`src/rtl/route_compute_vc.sv`:
```
// Per-VC registered route computation (XY/YX dimension order) with packet counter and error pulse.
// Optional macro ROUTE_RANGE_CHECK_EN: out-of-mesh destinations are sunk locally and flagged.
module route_compute_vc #(
  parameter int X_CURRENT  = 3,
  parameter int Y_CURRENT  = 3,
  parameter int X_ADDR_W   = 5,
  parameter int Y_ADDR_W   = 5,
  parameter int NUM_VC     = 2,
  parameter int ROUTE_MODE = 0,
  parameter int MESH_X     = 8,
  parameter int MESH_Y     = 8,
  parameter int CNT_W      = 16,
  localparam int VC_W      = (NUM_VC > 1) ? $clog2(NUM_VC) : 1
) (
  input  logic                  clk,
  input  logic                  rst,
  input  logic                  flit_valid_i,
  input  logic                  flit_head_i,
  input  logic [VC_W-1:0]       flit_vc_i,
  input  logic [X_ADDR_W-1:0]   x_dest_i,
  input  logic [Y_ADDR_W-1:0]   y_dest_i,
  input  logic [NUM_VC-1:0]     route_release_i,
  output logic [NUM_VC-1:0]     route_valid_o,
  output logic [NUM_VC*3-1:0]   route_port_o,
  output logic                  proto_err_o,
  output logic [CNT_W-1:0]      pkt_cnt_o
);

  localparam logic [2:0] P_LOCAL = 3'd0;
  localparam logic [2:0] P_NORTH = 3'd1;
  localparam logic [2:0] P_SOUTH = 3'd2;
  localparam logic [2:0] P_WEST  = 3'd3;
  localparam logic [2:0] P_EAST  = 3'd4;

  localparam logic [31:0] XC = 32'(X_CURRENT);
  localparam logic [31:0] YC = 32'(Y_CURRENT);

  typedef enum logic {IDLE, ROUTED} state_t;

  state_t                state_q [NUM_VC];
  state_t                state_d [NUM_VC];
  logic [NUM_VC*3-1:0]   port_q, port_d;
  logic                  err_q, err_d;
  logic [CNT_W-1:0]      cnt_q, cnt_d;

  logic [31:0]           x_ext, y_ext;
  logic                  range_raw, range_bad;
  logic                  vc_ok, head_ok, load;
  logic [NUM_VC-1:0]     hit;
  logic [2:0]            x_port, y_port, port_calc;

  assign x_ext     = 32'(x_dest_i);
  assign y_ext     = 32'(y_dest_i);
  assign range_raw = (x_ext >= 32'(MESH_X)) || (y_ext >= 32'(MESH_Y));
`ifdef ROUTE_RANGE_CHECK_EN
  assign range_bad = range_raw;
`else
  // Range check disabled: the mesh-size comparison is computed but never takes effect.
  assign range_bad = 1'b0 & range_raw;
`endif

  assign vc_ok   = (32'(flit_vc_i) < NUM_VC);
  assign head_ok = flit_valid_i & flit_head_i & vc_ok;

  always_comb begin
    x_port    = (x_ext > XC) ? P_EAST  : P_WEST;
    y_port    = (y_ext > YC) ? P_SOUTH : P_NORTH;
    port_calc = P_LOCAL;
    if (ROUTE_MODE == 0) begin
      if (x_ext != XC)      port_calc = x_port;
      else if (y_ext != YC) port_calc = y_port;
    end else begin
      if (y_ext != YC)      port_calc = y_port;
      else if (x_ext != XC) port_calc = x_port;
    end
    if (range_bad) port_calc = P_LOCAL;
  end

  always_comb begin
    hit = '0;
    for (int v = 0; v < NUM_VC; v++) hit[v] = head_ok & (32'(flit_vc_i) == v);
  end

  // A release and a head on the same VC in one cycle is a release followed by a reload.
  always_comb begin
    state_d = state_q;
    port_d  = port_q;
    err_d   = flit_valid_i & ~vc_ok;
    load    = 1'b0;
    for (int v = 0; v < NUM_VC; v++) begin
      case (state_q[v])
        IDLE: begin
          if (hit[v]) begin
            state_d[v]        = ROUTED;
            port_d[3*v +: 3]  = port_calc;
            load              = 1'b1;
          end
        end
        ROUTED: begin
          if (route_release_i[v]) begin
            if (hit[v]) begin
              port_d[3*v +: 3] = port_calc;
              load             = 1'b1;
            end else begin
              state_d[v] = IDLE;
            end
          end else if (hit[v]) begin
            err_d = 1'b1;
          end
        end
        default: state_d[v] = IDLE;
      endcase
    end
    if (load && range_bad) err_d = 1'b1;
    cnt_d = load ? cnt_q + CNT_W'(1) : cnt_q;
  end

  always_ff @(posedge clk or posedge rst) begin
    if (rst) begin
      for (int v = 0; v < NUM_VC; v++) state_q[v] <= IDLE;
      port_q <= '0;
      err_q  <= 1'b0;
      cnt_q  <= '0;
    end else begin
      for (int v = 0; v < NUM_VC; v++) state_q[v] <= state_d[v];
      port_q <= port_d;
      err_q  <= err_d;
      cnt_q  <= cnt_d;
    end
  end

  always_comb begin
    route_valid_o = '0;
    for (int v = 0; v < NUM_VC; v++) route_valid_o[v] = (state_q[v] == ROUTED);
  end

  assign route_port_o = port_q;
  assign proto_err_o  = err_q;
  assign pkt_cnt_o    = cnt_q;

endmodule

```
`config.mk`:
```
export PLATFORM = asap7
export DESIGN_NAME = route_compute_vc
export DESIGN_NICKNAME = d
export VERILOG_FILES = /design/src/rtl/route_compute_vc.sv
export SDC_FILE = /design/constraint.sdc
export NUM_CORES = 1
export LEC_CHECK = 0
export ABC_AREA = 1
export BUFFER_PORTS_ARGS = -buffer_cell BUFx2_ASAP7_75t_R
export CAP_MARGIN = 20
export CORE_MARGIN = 1.2
export CORE_UTILIZATION = 48
export CORNER = BC
export DETAILED_ROUTE_END_ITERATION = 6
export GPL_TIMING_DRIVEN = 0
export PLACE_DENSITY_LB_ADDON = 0.08
export SYNTH_ARGS = -nofsm -noshare
export SYNTH_HDL_FRONTEND = slang
export SYNTH_SLANG_ARGS = --single-unit
```
`constraint.sdc`:
```
# times in ps, capacitances in fF
create_clock -name clk -period 170 [get_ports clk]
set_clock_uncertainty 5 [all_clocks]
set_input_delay 8.5 -clock clk [delete_from_list [all_inputs] [get_ports clk]]
set_output_delay 8.5 -clock clk [all_outputs]
set_load 3 [all_outputs]
```
`asap7_excerpts/config.mk`:
```
# From asap7/config.mk (excerpt)
# A value set with ?= is a default, which the design's own settings replace.
export DONT_USE_CELLS          = *x1p*_ASAP7* *xp*_ASAP7*
export DONT_USE_CELLS          += SDF* ICG*
export PLACE_DENSITY ?= 0.60
export MIN_ROUTING_LAYER       ?= M2
export MIN_CLK_ROUTING_LAYER   ?= M4
export MAX_ROUTING_LAYER       ?= M7
```
`asap7_excerpts/tech.lef`:
```
# From asap7/lef/asap7_tech_1x_201209.lef (excerpt)
LAYER M2
  TYPE ROUTING ;
  DIRECTION HORIZONTAL ;
  WIDTH 0.018 ;
  PITCH 0.045 0.036 ;
END M2
LAYER M3
  TYPE ROUTING ;
  DIRECTION VERTICAL ;
  PITCH 0.036 ;
  WIDTH 0.018 ;
END M3
LAYER M4
  TYPE ROUTING ;
  DIRECTION HORIZONTAL ;
  PITCH 0.048 ;
  WIDTH 0.024 ;
END M4
LAYER M5
  TYPE ROUTING ;
  DIRECTION VERTICAL ;
  PITCH 0.048 ;
  WIDTH 0.024 ;
END M5
LAYER M6
  TYPE ROUTING ;
  DIRECTION HORIZONTAL ;
  PITCH 0.064 ;
  WIDTH 0.032 ;
END M6
LAYER M7
  TYPE ROUTING ;
  DIRECTION VERTICAL ;
  PITCH 0.064 ;
  WIDTH 0.032 ;
  TYPE ROUTING ;
  DIRECTION VERTICAL ;
END M7
# From asap7/lef/asap7sc7p5t_28_R_1x_220121a.lef (excerpt)
SITE asap7sc7p5t
  CLASS CORE ;
  SIZE 0.054 BY 0.270 ;
END asap7sc7p5t
```
`asap7_excerpts/setRC.tcl`:
```
# From asap7/setRC.tcl (excerpt)
# Resistance in kohm and capacitance in fF, per um of wire. Final timing uses extracted values instead.
set_layer_rc -layer M2 -resistance 4.62311E-02 -capacitance 1.84542E-01
set_layer_rc -layer M3 -resistance 3.63251E-02 -capacitance 1.53955E-01
set_layer_rc -layer M4 -resistance 2.03083E-02 -capacitance 1.89434E-01
set_layer_rc -layer M5 -resistance 1.93005E-02 -capacitance 1.71593E-01
set_layer_rc -layer M6 -resistance 1.18619E-02 -capacitance 1.76146E-01
set_layer_rc -layer M7 -resistance 1.25311E-02 -capacitance 1.47030E-01
set_wire_rc -signal -resistance 3.23151E-02 -capacitance 1.73323E-01
set_wire_rc -clock -resistance 5.13971E-02 -capacitance 1.44549E-01
```
`asap7_excerpts/cells.lib`:
```
/* Excerpt of the cell library that the flow read, with its values unchanged. Cells: for some kinds
   of gate, the type with the most instances after synthesis of the first run. Some cells of the
   worst setup path after synthesis of the first run are included. Delay tables are given for some
   arcs of that path, cut to the rows and columns near its slews and loads. The other tables are
   samples, cut to their first index points. All files have the units and conditions of the first.
   Everything else is left out. */
/* asap7/lib/NLDM/asap7sc7p5t_INVBUF_RVT_FF_nldm_220122.lib.gz */
library (asap7sc7p5t_INVBUF_RVT_FF_nldm_211120) {
  delay_model : table_lookup;
  capacitive_load_unit (1,ff);
  leakage_power_unit : "1pW";
  time_unit : "1ps";
  voltage_unit : "1V";
  nom_temperature : 0;
  nom_voltage : 0.77;
  operating_conditions (PVT_0P77V_0C) {
    process : 1;
    temperature : 0;
    voltage : 0.77;
  }
  lu_table_template (delay_template_7x7_x1) {
    variable_1 : input_net_transition;
    variable_2 : total_output_net_capacitance;
  }
  cell (INVx1_ASAP7_75t_R) {
    area : 0.04374;
    leakage_power () {
      value : 32.6162;
    }
    pin (Y) {
      direction : output;
      function : "!A";
    }
    pin (A) {
      direction : input;
      capacitance : 0.683716;
      rise_capacitance : 0.683678;
      fall_capacitance : 0.683716;
    }
  }
  cell (INVx2_ASAP7_75t_R) {
    area : 0.05832;
    pin (Y) {
      direction : output;
      function : "!A";
      timing () {
        related_pin : "A";
        timing_sense : negative_unate;
        timing_type : combinational;
        cell_fall (delay_template_7x7_x1) {
          index_1 ("5, 10, 20");
          index_2 ("1.44, 2.88");
          values ( \
            "4.47426, 6.20442", \
            "5.5889, 7.70026", \
            "7.02784, 9.84565" \
          );
        }
      }
    }
    pin (A) {
      direction : input;
      capacitance : 1.32045;
      rise_capacitance : 1.31949;
      fall_capacitance : 1.32045;
    }
  }
}
/* asap7/lib/NLDM/asap7sc7p5t_SIMPLE_RVT_FF_nldm_211120.lib.gz */
library (asap7sc7p5t_SIMPLE_RVT_FF_nldm_250407) {
  lu_table_template (delay_template_7x7) {
    variable_1 : input_net_transition;
    variable_2 : total_output_net_capacitance;
  }
  cell (NAND2x1_ASAP7_75t_R) {
    area : 0.08748;
    cell_leakage_power : 73.0228;
    leakage_power () {
      value : 73.0228;
    }
    pin (Y) {
      direction : output;
      function : "(!A) + (!B)";
      timing () {
        related_pin : "A";
        timing_sense : negative_unate;
        timing_type : combinational;
        cell_rise (delay_template_7x7) {
          index_1 ("5, 10, 20");
          index_2 ("2.88, 5.76");
          values ( \
            "13.6493, 21.2951", \
            "15.3268, 23.0008", \
            "18.764, 26.4519" \
          );
        }
      }
    }
    pin (A) {
      direction : input;
      capacitance : 1.07898;
      rise_capacitance : 1.07898;
      fall_capacitance : 1.04531;
    }
    pin (B) {
      direction : input;
      capacitance : 1.08055;
      rise_capacitance : 1.07894;
      fall_capacitance : 1.08055;
    }
  }
  cell (NOR2x1_ASAP7_75t_R) {
    area : 0.08748;
    cell_leakage_power : 45.8729;
    leakage_power () {
      value : 45.8729;
    }
    pin (Y) {
      direction : output;
      function : "(!A * !B)";
    }
    pin (A) {
      direction : input;
      capacitance : 1.08944;
      rise_capacitance : 1.05275;
      fall_capacitance : 1.08944;
    }
    pin (B) {
      direction : input;
      capacitance : 1.10419;
      rise_capacitance : 1.10419;
      fall_capacitance : 1.10223;
    }
  }
  cell (NOR2x2_ASAP7_75t_R) {
    area : 0.1458;
    pin (Y) {
      direction : output;
      function : "(!A * !B)";
      timing () {
        related_pin : "A";
        timing_sense : negative_unate;
        timing_type : combinational;
        cell_rise (delay_template_7x7) {
          index_1 ("5, 10, 20");
          index_2 ("1.44, 2.88");
          values ( \
            "6.8297, 8.7579", \
            "8.0315, 10.0268", \
            "9.58337, 11.9701" \
          );
        }
      }
    }
    pin (A) {
      direction : input;
      capacitance : 2.10831;
      rise_capacitance : 2.03878;
      fall_capacitance : 2.10831;
    }
    pin (B) {
      direction : input;
      capacitance : 2.22658;
      rise_capacitance : 2.22658;
      fall_capacitance : 2.22236;
    }
  }
}
/* asap7/lib/NLDM/asap7sc7p5t_SEQ_RVT_FF_nldm_220123.lib */
library (asap7sc7p5t_SEQ_RVT_FF_nldm_220123) {
  lu_table_template (delay_template_7x7) {
    variable_1 : input_net_transition;
    variable_2 : total_output_net_capacitance;
  }
  power_lut_template (passive_power_template_7x1) {
    variable_1 : input_transition_time;
  }
  cell (DFFASRHQNx1_ASAP7_75t_R) {
    area : 0.37908;
    leakage_power () {
      value : 190.671;
    }
    pin (QN) {
      direction : output;
      function : "IQN";
      timing () {
        related_pin : "CLK";
        timing_sense : non_unate;
        timing_type : rising_edge;
        cell_rise (delay_template_7x7) {
          index_1 ("5, 10, 20");
          index_2 ("2.88, 5.76");
          values ( \
            "46.3054, 55.9834", \
            "47.8334, 57.5094", \
            "50.5411, 60.2201" \
          );
        }
      }
    }
    pin (CLK) {
      direction : input;
      capacitance : 0.503152;
      rise_capacitance : 0.503152;
      fall_capacitance : 0.502958;
      internal_power () {
        when : "(!D * !RESETN * !SETN * !QN)";
        rise_power (passive_power_template_7x1) {
          index_1 ("5, 10");
          values ( \
            "0.3345, 0.32966" \
          );
        }
      }
    }
    pin (D) {
      direction : input;
      capacitance : 0.623429;
      rise_capacitance : 0.623429;
      fall_capacitance : 0.620511;
    }
    pin (RESETN) {
      direction : input;
      capacitance : 0.802909;
      rise_capacitance : 0.802909;
      fall_capacitance : 0.800303;
    }
    pin (SETN) {
      direction : input;
      capacitance : 1.16446;
      rise_capacitance : 1.16211;
      fall_capacitance : 1.16446;
    }
    ff (IQN,IQNN) {
      clear : "!SETN";
      clocked_on : "CLK";
      next_state : "!D";
      preset : "!RESETN";
    }
  }
}
```
; ---- Use of the excerpt's cells after synthesis of the first run
[synth_cell_usage]
columns = cell, count, area_um2
row1 = INVx1, 33, 1.443
row2 = NOR2x1, 30, 2.624
row3 = DFFASRHQNx1, 25, 9.477
row4 = NAND2x1, 11, 0.962
row5 = NOR2x2, 5, 0.729
row6 = INVx2, 2, 0.117
row7 = types not in the excerpt (18), 49, 6.124
row8 = total, 155, 21.476

; ---- Slew, load and delay along the worst setup path after synthesis of the first run
; OpenSTA, ideal clock, no wires.
[synth_launch]
kind = reg2reg
launch_clk_at_ps = 0.0
[synth_path_arcs]
columns = cell, pins, edge_in_out, input_slew_ps, load_fF, cell_delay_ps, out_arrival_ps
row1 = DFFASRHQNx1, CLK -> QN, rise -> rise, 0.0, 4.86, 51.4, 51.4
row2 = NOR2x2, A -> Y, rise -> fall, 38.7, 3.17, 17.1, 68.5
row3 = NAND2x1, A -> Y, fall -> rise, 19.1, 5.42, 25.2, 93.7
row4 = NOR2x1, A -> Y, rise -> fall, 38.3, 1.38, 16.3, 110.0
row5 = OAI21x1, B -> Y, fall -> rise, 18.0, 6.05, 16.3, 126.3
row6 = INVx4, A -> Y, rise -> fall, 44.2, 7.84, 15.2, 141.5
row7 = NAND2x2, B -> Y, fall -> rise, 19.2, 2.41, 11.8, 153.4
row8 = INVx2, A -> Y, rise -> fall, 13.3, 2.11, 7.1, 160.5
row9 = NOR2x2, A -> Y, fall -> rise, 8.4, 0.62, 6.5, 167.0
[synth_capture]
t_arrival_ps = 167.0
required_ps = 150.1
setup_slack_ps = -17.0

==> results of run 1 <==
[routing by layer]
metal	vias up	global-route usage (%)	part of all wire [%]
M1	637	-	-
M2	822	12.8	33
M3	82	15.1	52
M4	20	3.39	11
M5	0	1.93	3.5
M6	0	0	0
M7	-	0	0
[sequential cells by signal, indices dropped and copies added, names as in the netlist]
signal	cells
pkt_cnt_o	16
proto_err_o	1
route_port_o	6
route_valid_o	2
[layout by cell type, fill, tap and decap left out, types with 6 or more instances in the layout]
cell type    synthesis  routed
INVx1               33      33
AO21x1               6       6
NAND2x1             11       9
DFFASRHQNx1         25      25
AOI21x1              8       8
NOR2x2               5       8
BUFx3                0      19
XOR2x2               8       8
TIEHIx1              1      25
BUFx6f               0       7
NOR2x1              30      27
BUFx2                1      53
[critical path: stages, from the launching register on]
cell,delay [ps]
DFFASRHQNx1,54
NOR2x2,13
NAND2x2,11
NOR2x1,12
OAI21x1,16
INVx4,14
BUFx3,15
AOI21x1,10
NOR2x2,8
[through the flow]
step                      util, %  setup TNS [ps]  total power, uW  setup slack, ps  hold WS, ps
after floorplan                 -           -12.1              487            -4.68         10.8
after global placement       62.7           -75.1              557            -15.5         24.7
after detailed placement     62.7           -91.4              562            -17.2         26.4
after CTS                    71.7           -16.3              758            -4.02        0.219
after global routing         71.8           -65.8              787            -8.19        0.512
final                        71.8           -7.11              755            -3.61         1.06
[power breakdown]
part / internal [uW] / switching [uW] / total (uW)
Combinational: 177 / 181 / 359
Sequential: 233 / 32.7 / 266
Clock: 64.1 / 66.8 / 131
Total: 474 / 281 / 755
[timing repair]
| item | CTS | global route |
|---|---|---|
| endpoints found under the hold margin | 5 | 0 |
| gates resized for setup | 5 | 1 |
| setup buffers | 25 | 0 |
| hold buffers | 9 | 0 |
| endpoints found under the setup margin | 13 | 13 |
| pin swaps | 10 | 7 |
[worst min-delay path by stage]
stage,slack [ps],endpoint,from
4_1_cts,0.2,route_port_o[2],x_dest_i[4]
5_1_grt,0.5,route_port_o[2],x_dest_i[4]
2_1_floorplan,11,route_valid_o[1],route_release_i[1]
3_3_place_gp,25,route_valid_o[1],route_release_i[1]
6_report,1,route_port_o[5],x_dest_i[4]
3_5_place_dp,26,route_valid_o[1],route_release_i[1]
[final cells by class]
class | count | area share [%]
well taps | 48 | 4.53
clock buffers | 4 | 1.46
multi-input cells | 92 | 34.0
repair buffers | 75 | 20.2
inverters | 36 | 5.33
tie cells | 25 | 3.54
plain buffers | 1 | 0.283
flip-flops and latches | 25 | 30.6
[Yosys cell counts]
master	number	area, um2
INVx2	2	0.117
AO21x1	6	0.525
NOR2x1	30	2.62
NAND2x2	2	0.292
NOR2x2	5	0.729
OA21x2	4	0.408
TIEHIx1	1	0.0437
OAI21x1	4	0.467
AOI21x1	8	0.933
NAND3x1	2	0.321
AO32x1	1	0.117
NOR3x1	2	0.321
NOR3x2	1	0.292
AND2x2	4	0.350
BUFx2	1	0.0729
AND2x4	1	0.146
NAND3x2	1	0.292
INVx1	33	1.44
OR3x1	1	0.0875
OR2x2	1	0.0875
XOR2x2	8	1.28
INVx4	1	0.0875
NAND2x1	11	0.962
DFFASRHQNx1	25	9.48
[cells by family (layout without fill, tap and decap cells)]
kind of cell,count (synthesis),in the layout
buffers and inverters,37,116
other,1,25
flip-flops,25,25
AO/OA/AOI/OAI,23,23
AND/OR/NAND/NOR,61,61
XOR/XNOR,8,8
==> flow_metrics.tcl, run 1 <==
set metrics [dict create \
    syn_area_um2 21.5 \
    final_hold_viol_count 0 \
    layout_min_cycle_time_ps 174 \
    cp_max_fo 6 \
    dp.cells 268 \
    wl_per_cell_um 1.32 \
    synth_compound_area_share_pct 11.4 \
    maxSlewViolCount 0 \
    max-clock-path-buffers 2 \
    cp-startpoint "pkt_cnt_o[0]" \
    dp_hpwl_um 309 \
    die_h_um 9.09 \
    core_um2 43.0 \
    synth_comb_area_leader "simple AND/OR/NAND/NOR gates" \
    r2r-end "pkt_cnt_o[10]" \
    finalNonFillerCells 306 \
    yosysWarningCount 1 \
    cts.sinks 25 \
    leakage_uw 0.0176 \
    status "complete, but fails checks" \
    grt_setup_unrepaired "true" \
    violations "setup timing" \
    critPathCapture "pkt_cnt_o[10]" \
    vdd_ir_drop_max_mv 5.49 \
    clk_pin_slew_ps 32 \
    final_area_um2 30.9 \
    reg2reg_depth 8 \
    num_antenna_cells 0 \
    num_rows 24 \
    fillers 235 \
    synth-simple-area-share_pct 30.3 \
    grt_use_total_pct 6.88 \
    wl_m4_um 46 \
    area_growth_pct 44.0 \
    cts_root_buf "BUFx2" \
    grt_pass1_wl_um 714 \
    grt_max_degree 26 \
    power_density_nw_per_um2 24400 \
    wl_um 403 \
    syn_avg_cell_area_um2 0.139 \
    seq_area_frac_synth_pct 44.1 \
    holdPathStages 3 \
    die_w_um 9.09 \
    slew_headroom_pct 52.0 \
    htreeDepth 1 \
    crit_arrival_ps 192 \
    wl_m2_um 131 \
    rrSetupSlack_ps -4 \
    port_buffers 41 \
    clkLatencyLatePin_ps 37 \
    drc 0 \
    cp_data_required_time_ps 188 \
    drtPass1Iterations 2 \
    wl_m3_um 210 \
    gp_congestion 0.490 \
    multi_input_area_um2 10.5 \
    gr-total-overflow 0 \
    synth_seq_cells 25 \
    yosysUniqueCellTypes 24 \
    numCtsBuffers 3 \
    worst_pin_slew_ps 153 \
    grt_pass1_vias 1650 \
    setup_violations 5 \
    dpl-instance-area_um2 27.0 \
    drt_iter0_drc 35 \
    fin_ws_ps -3.61 \
    fin_crit_sh_pct 102 \
    start_kind "flip-flop" \
    vias_per_cell 5.10 \
    route.vias.total 1561 \
    tritoncts "built" \
    critical_path_class "reg -> reg" \
    end_kind "flip-flop" \
    max-cap-violations 0 \
    netlist_instances 155 \
    nNetsFinal 276 \
    die_area_um2 82.6 \
    ant_nets 0 \
    initial_utilization_pct 49.9 \
    max_freq_mhz 5760 \
    synth-adder-area-share_pct 0 \
    hold_class "in -> reg" \
    drive_gt1_share_pct 44.6 \
    seq_area_um2 9.48 \
    io_pins 42 \
    synth_xor_area_share_pct 5.97 \
    timing.rr.start "pkt_cnt_o[0]" \
]
Note: power is estimated with default switching activity, not from simulation.
==> run 2: changes to the inputs <==
--- a/config.mk
+++ b/config.mk
@@ -8,8 +8,8 @@
 export ABC_AREA = 1
 export BUFFER_PORTS_ARGS = -buffer_cell BUFx2_ASAP7_75t_R
 export CAP_MARGIN = 20
-export CORE_MARGIN = 1.2
-export CORE_UTILIZATION = 48
+export CORE_MARGIN = 2
+export CORE_UTILIZATION = 58
 export CORNER = BC
 export DETAILED_ROUTE_END_ITERATION = 6
 export GPL_TIMING_DRIVEN = 0
==> constraint.sdc (replaced) <==
# times in ps, capacitances in fF
create_clock -name clk -period 220 [get_ports clk]
set_clock_uncertainty 5 [all_clocks]
set_input_delay 11 -clock clk [delete_from_list [all_inputs] [get_ports clk]]
set_output_delay 11 -clock clk [all_outputs]
set_load 3 [all_outputs]
==> flow_metrics.tcl, run 2 (same netlist as run 1, synthesis figures left out) <==
set metrics [dict create \
    status "completed" \
    ant_nets 0 \
    postCtsHoldBufs 5 \
    path_buf_inv 2 \
    grt_pass1_wl_um 701 \
    drive_gt1_share_pct 35.4 \
    leakage_uw 0.0136 \
    cts.sinks 25 \
    port_buffers 41 \
    cts_resized 0 \
    grt_use_total_pct 5.32 \
    area_growth_pct 28.3 \
    layout_min_cycle_time_ps 207 \
    layout_common_cells "BUFx2 (50), INVx1 (33), NOR2x1 (30), DFFASRHQNx1 (25), TIEHIx1 (25)" \
    timing.rr.start "pkt_cnt_o[0]" \
    r2r-end "pkt_cnt_o[10]" \
    clk_pin_slew_ps 33 \
    core_um2 34.0 \
    hold_path_end "route_port_o[0]" \
    whs_ps 0.869 \
    gr-total-overflow 0 \
    htreeDepth 1 \
    wl_m4_um 50 \
    max_freq_mhz 4830 \
    route.vias.total 1506 \
    grt_pass1_vias 1511 \
    num_rows 21 \
    die_area_um2 102 \
    gp_congestion 0.510 \
    dp_hpwl_um 356 \
    vdd_ir_drop_max_mv 4.79 \
    critPathMaxStageDelay_ps 62 \
    grt_setup_unrepaired "false" \
    vias_per_cell 5.56 \
    cts_root_buf "BUFx2" \
    cpMostUsedCell "NOR2x2" \
    power_density_nw_per_um2 19300 \
    finalSetupTns_ps 0 \
    final_common_cell "BUFx2" \
    fin_crit_sh_pct 94.2 \
    initial_utilization_pct 63.2 \
    max-cap-violations 0 \
    tritoncts "built" \
    cp_data_required_time_ps 239 \
    final_hold_viol_count 0 \
    clkLatencyLatePin_ps 37 \
    cp_cell_sequence "NOR2x2 > NAND2x1 > NOR2x1 > OAI21x1 > INVx4 > NAND2x2 > INVx2 > NOR2x2" \
    end_kind "flip-flop" \
    numCtsBuffers 3 \
    crit_slowest_cell "DFFASRHQNx1" \
    drt_iter0_drc 20 \
    postCtsSetupBuffers 0 \
    grt_max_degree 26 \
    die_w_um 10.1 \
    critical_path_class "reg -> reg" \
    drc 0 \
    die_h_um 10.1 \
    wl_um 438 \
    io_pins 42 \
    max-clock-path-buffers 2 \
    rrSetupSlack_ps 13 \
    total_power_uw 532 \
    worst_pin_slew_ps 153 \
    crit_arrival_ps 226 \
    wl_per_cell_um 1.62 \
    wl_m3_um 228 \
    hold_path.startpoint "x_dest_i[4]" \
    cp_top_family "simple AND/OR/NAND/NOR gates" \
    setup_violations 0 \
    wl_m2_um 134 \
    holdPathStages 4 \
    drtPass1Iterations 4 \
    reg2reg_depth 8 \
    slew_headroom_pct 52.3 \
    num_antenna_cells 0 \
    cp_max_fo 6 \
    nNetsFinal 247 \
    hold_class "in -> reg" \
    fillers 152 \
    maxSlewViolCount 0 \
    largest_register_ffs 16 \
    start_kind "flip-flop" \
]
[run 2: cell types whose count changed in the layout (fill, tap and decap cells not counted), sizes merged]
cell  previous run  this run
BUF             80        51
[run 2: worst max-delay path by stage]
stage,startpoint,endpoint,cells past startpoint
2_1_floorplan,pkt_cnt_o[0],pkt_cnt_o[10],8
6_report,pkt_cnt_o[0],pkt_cnt_o[10],8
5_1_grt,pkt_cnt_o[0],pkt_cnt_o[10],8
3_5_place_dp,pkt_cnt_o[0],pkt_cnt_o[10],8
3_3_place_gp,pkt_cnt_o[0],pkt_cnt_o[10],8
4_1_cts,pkt_cnt_o[0],pkt_cnt_o[10],8
[run 2: tightest hold or removal path, delay by kind of cell]
kind,cells,cell delay (ps)
compound gates,2,24
simple gates,1,13
buf+inv,1,10
[run 2: per-layer routing]
| layer | track usage [%] | part of all wire, % | up-vias |
|---|---|---|---|
| M1 | - | - | 579 |
| M7 | 0 | 0 | - |
| M5 | 1.86 | 5.3 | 0 |
| M4 | 3.42 | 11 | 26 |
| M2 | 9.01 | 31 | 820 |
| M3 | 11.7 | 52 | 81 |
| M6 | 0 | 0 | 0 |
[run 2: layout make-up]
class	count	area (um2)	share of cell area, %
tie	25	1.09	3.97
inverter	36	1.65	5.98
timing repair buffer	46	3.35	12.2
clock buffer	4	0.452	1.64
sequential	25	9.48	34.4
tap	42	1.22	4.44
buffer	1	0.0729	0.265
multi-input combinational	92	10.2	37.1
[run 2: through the flow]
stage / std cells / cell area [um2] / setup slack (ps) / utilization (%)
2_1_floorplan: 179 / 22.5 / 33.0 / -
3_3_place_gp: 262 / 26.7 / 24.5 / 78.7
3_5_place_dp: 262 / 26.7 / 21.4 / 78.7
4_1_cts: 271 / 27.6 / 15.0 / 81.1
5_1_grt: 271 / 27.6 / 5.75 / 81.1
6_report: 271 / 27.6 / 12.8 / 81.1
[run 2: power breakdown]
group          leakage [uW]  internal (uW)  switching [uW]
clock              0.000359           49.6            53.1
combinational        0.0104           97.4             117
sequential          0.00284            180            35.4
==> run 3: changes to the inputs <==
--- a/config.mk
+++ b/config.mk
@@ -5,11 +5,10 @@
 export SDC_FILE = /design/constraint.sdc
 export NUM_CORES = 1
 export LEC_CHECK = 0
-export ABC_AREA = 1
 export BUFFER_PORTS_ARGS = -buffer_cell BUFx2_ASAP7_75t_R
 export CAP_MARGIN = 20
 export CORE_MARGIN = 2
-export CORE_UTILIZATION = 58
+export CORE_UTILIZATION = 57
 export CORNER = BC
 export DETAILED_ROUTE_END_ITERATION = 6
 export GPL_TIMING_DRIVEN = 0
==> flow_metrics.tcl, run 3 <==
set metrics [dict create \
    setup_violations 0 \
    drtPass1Iterations 2 \
    worst_pin_slew_ps 157 \
    finalSetupTns_ps 0 \
    nNetsFinal 230 \
    max-clock-path-buffers 2 \
    port_buffers 41 \
    fin_crit_sh_pct 91.5 \
    seq_area_frac_synth_pct 47.7 \
    gp_congestion 0.517 \
    syn_area_um2 19.9 \
    grt_pass1_wl_um 681 \
    start_kind "flip-flop" \
    die_area_um2 98.1 \
    yosysWarningCount 1 \
    synth_ff_type "DFFASRHQNx1" \
    wl_m4_um 45 \
    cp_data_required_time_ps 240 \
    ant_nets 0 \
    maxSlewViolCount 0 \
    hold_class "in -> reg" \
    drive_gt1_share_pct 41.5 \
    dp_hpwl_um 334 \
    initial_utilization_pct 60.1 \
    grt_use_total_pct 5.27 \
    wl_m3_um 226 \
    yosysTopAreaCellShare_pct 47.7 \
    crit_arrival_ps 221 \
    synth_commonest_cells "INVx1 (28), DFFASRHQNx1 (25), AO21x1 (12), XNOR2x2 (12), OA21x2 (9)" \
    wl_m2_um 138 \
    layout_common_cells "BUFx2 (57), INVx1 (28), DFFASRHQNx1 (25), TIEHIx1 (25)" \
    yosysUniqueCellTypes 25 \
    drt_iter0_drc 11 \
    drc 0 \
    status "completed" \
    final_hold_viol_count 0 \
    clk_pin_slew_ps 31 \
    leakage_uw 0.0130 \
    synth_most_common_cell "INVx1" \
    power_density_nw_per_um2 20000 \
    max-cap-violations 0 \
    yosysTopAreaCell "DFFASRHQNx1" \
    synth_seq_cells 25 \
    core_um2 33.1 \
    postCtsSetupBuffers 0 \
    tritoncts "built" \
    gr-total-overflow 0 \
    layout_min_cycle_time_ps 201 \
    vdd_ir_drop_max_mv 12.0 \
    vias_per_cell 5.87 \
    critical_path_class "reg -> reg" \
    slew_headroom_pct 51.0 \
    clkLatencyLatePin_ps 37 \
    max_freq_mhz 4970 \
    io_pins 42 \
    syn_avg_cell_area_um2 0.151 \
    wl_per_cell_um 1.67 \
    cp_max_fo 10 \
    grt_max_degree 26 \
    largest_register_ffs 16 \
    htreeDepth 1 \
    cts_resized 0 \
    wl_um 425 \
    grt_setup_unrepaired "false" \
    route.vias.total 1490 \
    end_kind "flip-flop" \
    netlist_instances 132 \
    cts.sinks 25 \
    area_growth_pct 32.0 \
    cts_root_buf "BUFx2" \
    die_h_um 9.91 \
    total_power_uw 526 \
    num_rows 21 \
    numCtsBuffers 3 \
    synth.area.top_cells "DFFASRHQNx1 (48%), XNOR2x2 (9.7%), AOI211x1 (6.2%)" \
    final_common_cell "BUFx2" \
    grt_pass1_vias 1430 \
    async_flop_share_pct 100 \
    die_w_um 9.91 \
    num_antenna_cells 0 \
]
==> run 3: final cells by class <==
cell class | instances | area (um2)
flip-flops and latches | 25 | 9.48
inverters | 28 | 1.22
fillers | 169 | 6.82
well taps | 42 | 1.22
repair buffers | 52 | 3.79
tie cells | 25 | 1.09
plain buffers | 4 | 0.394
clock buffers | 4 | 0.292
multi-input cells | 74 | 8.75
==> run 3: timing repair <==
action,in CTS,in global routing
hold buffers,11,0
hold endpoints to repair,3,0
endpoints found under the setup margin,0,0
==> run 3: cells by family (layout without fill, tap and decap cells) <==
group	count (synthesis)	after routing	synth area share [%]
and+or+nand+nor	28	28	13.8
DFF	25	25	47.7
buffers and inverters	32	88	8.14
AOI/OAI and AO/OA	31	31	17.9
xor gates and xnor gates	15	15	12.3
other	1	25	0.220
==> run 3: metal layers <==
layer / up-vias / part of all wire (%) / track usage (%)
M1: 561 / - / -
M2: 799 / 32 / 9.60
M3: 105 / 53 / 11.6
M4: 25 / 11 / 2.91
M5: 0 / 3.5 / 1.46
M6: 0 / 0 / 0
M7: - / 0 / 0
==> run 3: where the power goes <==
group | leakage [uW] | total [uW] | internal, uW | switching [uW]
Clock | 0.000174 | 76.4 | 24.5 | 51.9
Combinational | 0.00995 | 216 | 111 | 105
Sequential | 0.00289 | 233 | 192 | 41.5
Total | 0.0130 | 526 | 327 | 198
==> run 3: critical path, cell delays in order (launching register included) <==
cell,delay (ps)
DFFASRHQNx1,58
OR4x2,37
BUFx6f,17
OR4x1,31
AOI211x1,14
XNOR2x2,23
==> run 3: path summary, 6_finish.rpt <==
check / cells after the start / endpoint / start / slack (ps)
min in group asynchronous: 2 / route_valid_o[1] / rst / 5
max in group asynchronous: 2 / pkt_cnt_o[8] / rst / 180
min: 4 / route_port_o[4] / x_dest_i[0] / 3
max: 5 / pkt_cnt_o[15] / pkt_cnt_o[0] / 19
min reg2reg: 2 / pkt_cnt_o[14] / pkt_cnt_o[14] / 41
max reg2reg: 5 / pkt_cnt_o[15] / pkt_cnt_o[0] / 19
==> run 3: per-stage QoR <==
stage / hold slack (ps) / utilization (%) / worst slack, ps / instances / cell area, um2
floorplan: 0.107 / - / 34.9 / 156 / 20.9
global placement: 13.8 / 76.1 / 28.3 / 239 / 25.2
detailed placement: 14.5 / 76.1 / 26.3 / 239 / 25.2
CTS: 3.01 / 79.4 / 20.7 / 254 / 26.2
global route: 2.26 / 79.4 / 16.9 / 254 / 26.2
finish: 2.91 / 79.4 / 18.8 / 254 / 26.2
